<file path="src/rtl/xyolo_write.sv">
`default_nettype none
// ============================================================================
//  Module      : xyolo_write
//  Description : Collects datapath result words into two ping-pong line
//                buffers. Each full line is written to external memory as one
//                databus request, at an address that advances by a fixed
//                increment per line.
//  Revision    : 1.0 - initial release
// ============================================================================
module xyolo_write #(
    parameter int DATAPATH_W = 32,
    parameter int DATABUS_W  = 256,
    parameter int IO_ADDR_W  = 32
) (
    input  logic                   clk,
    input  logic                   rst,
    input  logic                   clear,
    input  logic                   run,
    output logic                   done,
    // CPU configuration port
    input  logic                   valid,
    input  logic [1:0]             addr,
    input  logic [IO_ADDR_W-1:0]   wdata,
    input  logic                   wstrb,
    // datapath input stream
    input  logic                   flow_in_valid,
    input  logic [DATAPATH_W-1:0]  flow_in,
    output logic                   flow_in_ready,
    // external memory write port
    output logic                   databus_valid,
    output logic [IO_ADDR_W-1:0]   databus_addr,
    output logic [DATABUS_W-1:0]   databus_wdata,
    output logic [DATABUS_W/8-1:0] databus_wstrb,
    input  logic                   databus_ready,
    input  logic [DATABUS_W-1:0]   databus_rdata
);

    localparam int c_WPL    = DATABUS_W / DATAPATH_W;
    localparam int c_CNT_W  = (c_WPL > 1) ? $clog2(c_WPL) : 1;
    localparam int c_STRB_W = DATABUS_W / 8;
    localparam logic [c_CNT_W-1:0] c_LAST_WORD = c_CNT_W'(c_WPL - 1);

    localparam logic [1:0] c_REG_EXT_ADDR = 2'd0;
    localparam logic [1:0] c_REG_LINES    = 2'd1;
    localparam logic [1:0] c_REG_INCR     = 2'd2;

    typedef enum logic [0:0] {
        S_IDLE   = 1'b0,
        S_ACTIVE = 1'b1
    } state_t;

    state_t r_state;
    state_t w_state_next;

    // configuration registers
    logic [IO_ADDR_W-1:0]  r_ext_addr;
    logic [15:0]           r_lines;
    logic [IO_ADDR_W-1:0]  r_incr;

    // per-run shadow copies and progress counters
    logic [IO_ADDR_W-1:0]  r_shadow_addr;
    logic [15:0]           r_line_total;
    logic [IO_ADDR_W-1:0]  r_incr_sh;
    logic [15:0]           r_lines_filled;
    logic [15:0]           r_lines_written;
    logic [c_CNT_W-1:0]    r_word_cnt;

    // ping-pong line buffers
    logic [DATABUS_W-1:0]  r_buf [2];
    logic [1:0]            r_full;
    logic                  r_fill_ptr;
    logic                  r_drain_ptr;

    // registered bus request
    logic                  r_bus_valid;
    logic [IO_ADDR_W-1:0]  r_bus_addr;
    logic [DATABUS_W-1:0]  r_bus_wdata;
    logic [c_STRB_W-1:0]   r_bus_wstrb;

    logic                  w_in_ready;
    logic                  w_start;
    logic                  w_accept;
    logic                  w_fill_done;
    logic                  w_bus_fire;
    logic                  w_last_fire;
    logic                  w_unused_rdata;

    // Read data is never consumed by a write-only engine.
    assign w_unused_rdata = ^databus_rdata;

    // A run with zero lines is treated as a no-op and never leaves IDLE.
    assign w_start     = (r_state == S_IDLE) && run && (r_lines != 16'd0);
    assign w_accept    = flow_in_valid && w_in_ready;
    assign w_fill_done = w_accept && (r_word_cnt == c_LAST_WORD);
    assign w_bus_fire  = r_bus_valid && databus_ready;
    assign w_last_fire = w_bus_fire && (r_lines_written == (r_line_total - 16'd1));

    assign flow_in_ready = w_in_ready;
    assign databus_valid = r_bus_valid;
    assign databus_addr  = r_bus_addr;
    assign databus_wdata = r_bus_wdata;
    assign databus_wstrb = r_bus_wstrb;

    // Configuration register file; clear has priority over a CPU write.
    always_ff @(posedge clk) begin
        if (rst || clear) begin
            r_ext_addr <= '0;
            r_lines    <= '0;
            r_incr     <= '0;
        end else if (valid && wstrb) begin
            case (addr)
                c_REG_EXT_ADDR: r_ext_addr <= wdata;
                c_REG_LINES:    r_lines    <= wdata[15:0];
                c_REG_INCR:     r_incr     <= wdata;
                default:        ;
            endcase
        end
    end

    // FSM state register.
    always_ff @(posedge clk) begin
        if (rst) begin
            r_state <= S_IDLE;
        end else begin
            r_state <= w_state_next;
        end
    end

    // FSM next state plus done / input-ready decode.
    always_comb begin
        w_state_next = r_state;
        done         = 1'b0;
        w_in_ready   = 1'b0;
        case (r_state)
            S_IDLE: begin
                done = 1'b1;
                if (w_start) begin
                    w_state_next = S_ACTIVE;
                end
            end
            S_ACTIVE: begin
                // Word budget is tracked per completed line: the in-line
                // word counter is always below WPL while a line is open.
                w_in_ready = !r_full[r_fill_ptr] && (r_lines_filled < r_line_total);
                if (w_last_fire) begin
                    w_state_next = S_IDLE;
                end
            end
            default: begin
                w_state_next = S_IDLE;
            end
        endcase
    end

    // Line buffer storage: word k of a line lands in slot k, MS slot first.
    always_ff @(posedge clk) begin
        if (rst) begin
            r_buf[0] <= '0;
            r_buf[1] <= '0;
        end else if (w_accept) begin
            for (int k = 0; k < c_WPL; k++) begin
                if (r_word_cnt == c_CNT_W'(k)) begin
                    r_buf[r_fill_ptr][DATABUS_W-1-k*DATAPATH_W -: DATAPATH_W] <= flow_in;
                end
            end
        end
    end

    // Fill side: word position, fill pointer and completed-line count.
    always_ff @(posedge clk) begin
        if (rst) begin
            r_word_cnt     <= '0;
            r_fill_ptr     <= 1'b0;
            r_lines_filled <= '0;
        end else if (w_start) begin
            r_word_cnt     <= '0;
            r_fill_ptr     <= 1'b0;
            r_lines_filled <= '0;
        end else if (w_accept) begin
            if (w_fill_done) begin
                r_word_cnt     <= '0;
                r_fill_ptr     <= ~r_fill_ptr;
                r_lines_filled <= r_lines_filled + 16'd1;
            end else begin
                r_word_cnt <= r_word_cnt + c_CNT_W'(1);
            end
        end
    end

    // Drain side: full flags, run shadows and the registered bus request.
    always_ff @(posedge clk) begin
        if (rst) begin
            r_full          <= '0;
            r_drain_ptr     <= 1'b0;
            r_shadow_addr   <= '0;
            r_line_total    <= '0;
            r_incr_sh       <= '0;
            r_lines_written <= '0;
            r_bus_valid     <= 1'b0;
            r_bus_addr      <= '0;
            r_bus_wdata     <= '0;
            r_bus_wstrb     <= '0;
        end else if (w_start) begin
            r_full          <= '0;
            r_drain_ptr     <= 1'b0;
            r_shadow_addr   <= r_ext_addr;
            r_line_total    <= r_lines;
            r_incr_sh       <= r_incr;
            r_lines_written <= '0;
            r_bus_valid     <= 1'b0;
        end else if (r_state == S_ACTIVE) begin
            // Filling and draining always target different buffers, so a
            // set and a clear in the same cycle never collide.
            if (w_fill_done) begin
                r_full[r_fill_ptr] <= 1'b1;
            end
            if (w_bus_fire) begin
                r_full[r_drain_ptr] <= 1'b0;
                r_drain_ptr         <= ~r_drain_ptr;
                r_shadow_addr       <= r_shadow_addr + r_incr_sh;
                r_lines_written     <= r_lines_written + 16'd1;
                r_bus_valid         <= 1'b0;
            end else if (!r_bus_valid && r_full[r_drain_ptr]) begin
                r_bus_valid <= 1'b1;
                r_bus_addr  <= r_shadow_addr;
                r_bus_wdata <= r_buf[r_drain_ptr];
                r_bus_wstrb <= '1;
            end
        end
    end

endmodule
`default_nettype wire

</file>
<file path="config.mk">
export PLATFORM = asap7
export DESIGN_NAME = xyolo_write
export DESIGN_NICKNAME = d
export VERILOG_FILES = /design/src/rtl/xyolo_write.sv
export SDC_FILE = /design/constraint.sdc
export NUM_CORES = 2
export LEC_CHECK = 0
export ABC_CLOCK_PERIOD_IN_PS = 510
export BUFFER_PORTS_ARGS = -buffer_cell BUFx2_ASAP7_75t_R
export CORE_UTILIZATION = 53
export CORNER = TC
export DETAILED_ROUTE_END_ITERATION = 8
export GPL_ROUTABILITY_DRIVEN = 0
export PLACE_DENSITY = 0.74
export SLEW_MARGIN = 0
export SYNTH_ARGS = -nofsm -noshare
export SYNTH_HDL_FRONTEND = slang
export SYNTH_SLANG_ARGS = --single-unit
</file>
<file path="constraint.sdc">
# times in ps, capacitances in fF
create_clock -name clk -period 510 [get_ports clk]
set_input_delay 153 -clock clk [delete_from_list [all_inputs] [get_ports clk]]
set_output_delay 153 -clock clk [all_outputs]
set_load 1 [all_outputs]
</file>
==> impl_metrics.env <==
export IMPL_status="finished, violations left"
export IMPL_violations="setup timing"
export IMPL_setup_viol=1
export IMPL_power_switching_mw=1.04
export IMPL_numCtsBuffers=53
export IMPL_syn_to_final_growth_pct=4.64
export IMPL_final_cell_mix="998 x DFFHQNx1, 756 x INVx1, 735 x OA211x2"
export IMPL_fin_crit_sh=1.04
export IMPL_grt_pass1_vias=42500
export IMPL_path_class="reg2out"
export IMPL_reg2reg_slack_ps=17
export IMPL_yosysTopAreaCell="DFFHQNx1"
export IMPL_vias=48500
export IMPL_synth_flop_cell="DFFHQNx1"
export IMPL_ant_nets=0
export IMPL_placed_cell_area_sq_um=700
export IMPL_setup_tns_final_ps=-20.2
export IMPL_arrival_ps=377
export IMPL_syn_nets=5582
export IMPL_holdPathStages=1
export IMPL_firstDrtPassIters=4
export IMPL_die_x_um=38.2
export IMPL_path_cells="XNOR2x2 -> OA211x2 -> AND4x2 -> NAND2x1 -> NAND2x1 -> OR3x1 -> INVx2 -> BUFx3"
export IMPL_synth_cells=5251
export IMPL_pin_count=653
export IMPL_synthTopCellsByArea="DFFHQNx1 42%, OA211x2 12%, AOI211x1 6.6%"
export IMPL_cts_max_level=2
export IMPL_intPower_mw=3.40
export IMPL_netlist_area_sq_um=693
export IMPL_fin_crit_ps=530
export IMPL_worst_pin_slew_ps=275
export IMPL_wl_per_cell_um=2.88
export IMPL_fin_ws_ps=-20.2
export IMPL_synth_top_area_share=0.422
export IMPL_clk_pin_slew_ps=18
export IMPL_cp_startpoint="r_lines_filled[14]"
export IMPL_pwr_share_comb=0.063
export IMPL_ys_ff_latch=1002
export IMPL_skew_ps=12.4
export IMPL_min_from="databus_wdata[193]"
export IMPL_r2r_end="r_buf[0][172]"
export IMPL_critPathMaxFanout=3
export IMPL_power_density_nw_per_um2=6120
export IMPL_ff2ff_path_depth=10
export IMPL_syn_avg_cell_area_sq_um=0.132
export IMPL_p_leak_nw=739
export IMPL_cts_root_buffer_cell="BUFx8"
export IMPL_fin_hold_ws_ps=57.7
export IMPL_rsz0062_at_grt="true"
export IMPL_die_area_sq_um=1460
export IMPL_end_kind="primary output"
export IMPL_slew_violations=0
export IMPL_synth_distinct_cells=47
export IMPL_p_total_mw=4.44
export IMPL_pre_cts_ws_ps=30.3
export IMPL_max_freq_mhz=1890
export IMPL_clk_latency_ps=110
export IMPL_swShare=0.234
export IMPL_cts_tree="built"
export IMPL_grt_util_all_layers=0.129
export IMPL_r2r_start="r_lines_filled[14]"
export IMPL_antenna_cells=0
export IMPL_dr_first_iter_drc_count=1542
export IMPL_crit_slowest_cell="DFFHQNx1"
export IMPL_grt_max_degree=214
export IMPL_nets=5592
export IMPL_core_sq_um=1300
export IMPL_drc=0
export IMPL_hold_viol=0
export IMPL_holdPathEnd="databus_wdata[193]"
export IMPL_cpMostUsedCell="NAND2x1"
export IMPL_hold_buffers=0
export IMPL_p_seq_frac=0.536
export IMPL_slowest_delay_ps=62
export IMPL_grt_pass1_wl_um=24200
export IMPL_power_frac_clock=0.401
export IMPL_rows=133
export IMPL_required_ps=357
export IMPL_hp_class="reg2reg"
export IMPL_drive_above_1_share=0.391
export IMPL_fillers=6434
export IMPL_start_util=0.534
export IMPL_yosysWarningCount=1
export IMPL_die_y_um=38.2
export IMPL_async_reset_ff_frac=0
export IMPL_cap_viol_max_count=0
export IMPL_numPortBuffers=396
export IMPL_final_common_cell="DFFHQNx1"
export IMPL_gr_total_overflow=0
export IMPL_seq_area_frac_synth=0.422
export IMPL_stdcell_area_sq_um=725
export IMPL_peakVddDrop_mv=3.67
export IMPL_clk_path_buf_depth=3
export IMPL_critPathLaunchType="flop"
export IMPL_slew_headroom=0.141
export IMPL_clkSinkCount=1002
export IMPL_wl_um=16200
export IMPL_viasPerCell=8.60
export IMPL_hpwl_um=10000
[metal layers]
| metal | vias up | wire length [um] | global-route usage |
|---|---|---|---|
| M7 | - | 0 | 0 |
| M1 | 18000 | - | - |
| M6 | 0 | 0 | 0 |
| M4 | 341 | 2140 | 0.0367 |
| M3 | 3410 | 7540 | 0.251 |
| M5 | 0 | 355 | 0.0186 |
| M2 | 26700 | 6180 | 0.325 |
[state kept, by name, summed over array words and instances, names as in the netlist]
signal / count
r_full: 2
r_shadow_addr: 32
databus_wstrb: 1
r_drain_ptr: 1
r_lines_written: 16
r_ext_addr: 32
r_lines: 16
r_incr_sh: 32
r_buf: 512
r_word_cnt: 3
r_fill_ptr: 1
databus_wdata: 256
r_lines_filled: 16
r_incr: 32
r_line_total: 16
databus_valid: 1
databus_addr: 32
r_state: 1
[power by group through the flow]
stage | clock (mW) | combinational [mW] | sequential, mW
after floorplan | 0 | 0.242 | 2.45
after global placement | 0 | 0.271 | 2.47
after detailed placement | 0 | 0.273 | 2.47
after CTS | 1.78 | 0.277 | 2.38
after global routing | 1.85 | 0.290 | 2.37
final | 1.78 | 0.279 | 2.38
[through the flow]
stage          instances   util
5_1_grt             5637  0.559
3_5_place_dp        5530  0.539
6_report            5637  0.559
4_1_cts             5637  0.559
3_3_place_gp        5530  0.539
2_1_floorplan       5251      -
[cell type report]
class	count	area, sq um	area share
Inverter	761	33.4	0.0461
Clock buffer	85	22.6	0.0311
Tap cell	333	9.71	0.0134
Sequential cell	1002	292	0.403
Timing Repair Buffer	496	39.4	0.0544
Multi-Input combinational cell	2947	326	0.449
Clock inverter	13	2.14	0.00296
[worst max-delay path: cells and delay by family (launching register included)]
kind,cells,cell delay (ps)
and+or+nand+nor,4,88
DFF,1,62
AOI/OAI and AO/OA,1,40
xor gates and xnor gates,1,39
buffers and inverters,2,37
[timing repair]
| item | CTS | global route |
|---|---|---|
| gates resized for setup | 4 | 1 |
| setup buffers | 9 | 0 |
| setup endpoints to repair | 1 | 1 |
| pin swaps | 7 | 1 |
[cells in the mapped netlist, types with 3 or more instances]
library cell,number
OR2x2,291
AND5x1,10
AO21x1,267
AND3x1,117
OR5x1,15
OA22x2,9
AOI21x1,18
AND4x2,5
OA222x2,10
AO21x2,150
AO32x1,77
XNOR2x2,44
AOI211x1,261
INVx1,760
AND4x1,62
MAJx2,23
AO221x1,10
BUFx2,504
OAI22x1,11
AND2x2,39
NOR3x1,9
BUFx6f,25
OA21x2,115
NAND2x1,240
DFFHQNx1,1002
OAI21x1,29
BUFx3,8
OA31x2,9
AO22x1,6
NOR2x1,208
OR3x1,44
NAND3x1,4
AOI22x1,3
OA211x2,735
OR4x1,81
XOR2x2,33
[logic make-up (layout without fill, tap and decap cells)]
kind of cell	Yosys count	count (layout)	synth area share
compound gates	1717	1717	0.299
xor+xnor	79	79	0.0183
fa+ha+maj	24	24	0.00465
buf+inv	1302	1355	0.108
flops	1002	1002	0.422
simple gates	1127	1127	0.148
[how the worst max path moves through the flow]
stage	end	slack (ps)
6_report	flow_in_ready	-20
5_1_grt	flow_in_ready	-37
4_1_cts	flow_in_ready	-26
3_5_place_dp	r_buf[0][141]	30
3_3_place_gp	r_buf[0][134]	31
2_1_floorplan	r_lines_written[15]	74
Note: power is estimated with default switching activity, not from simulation.
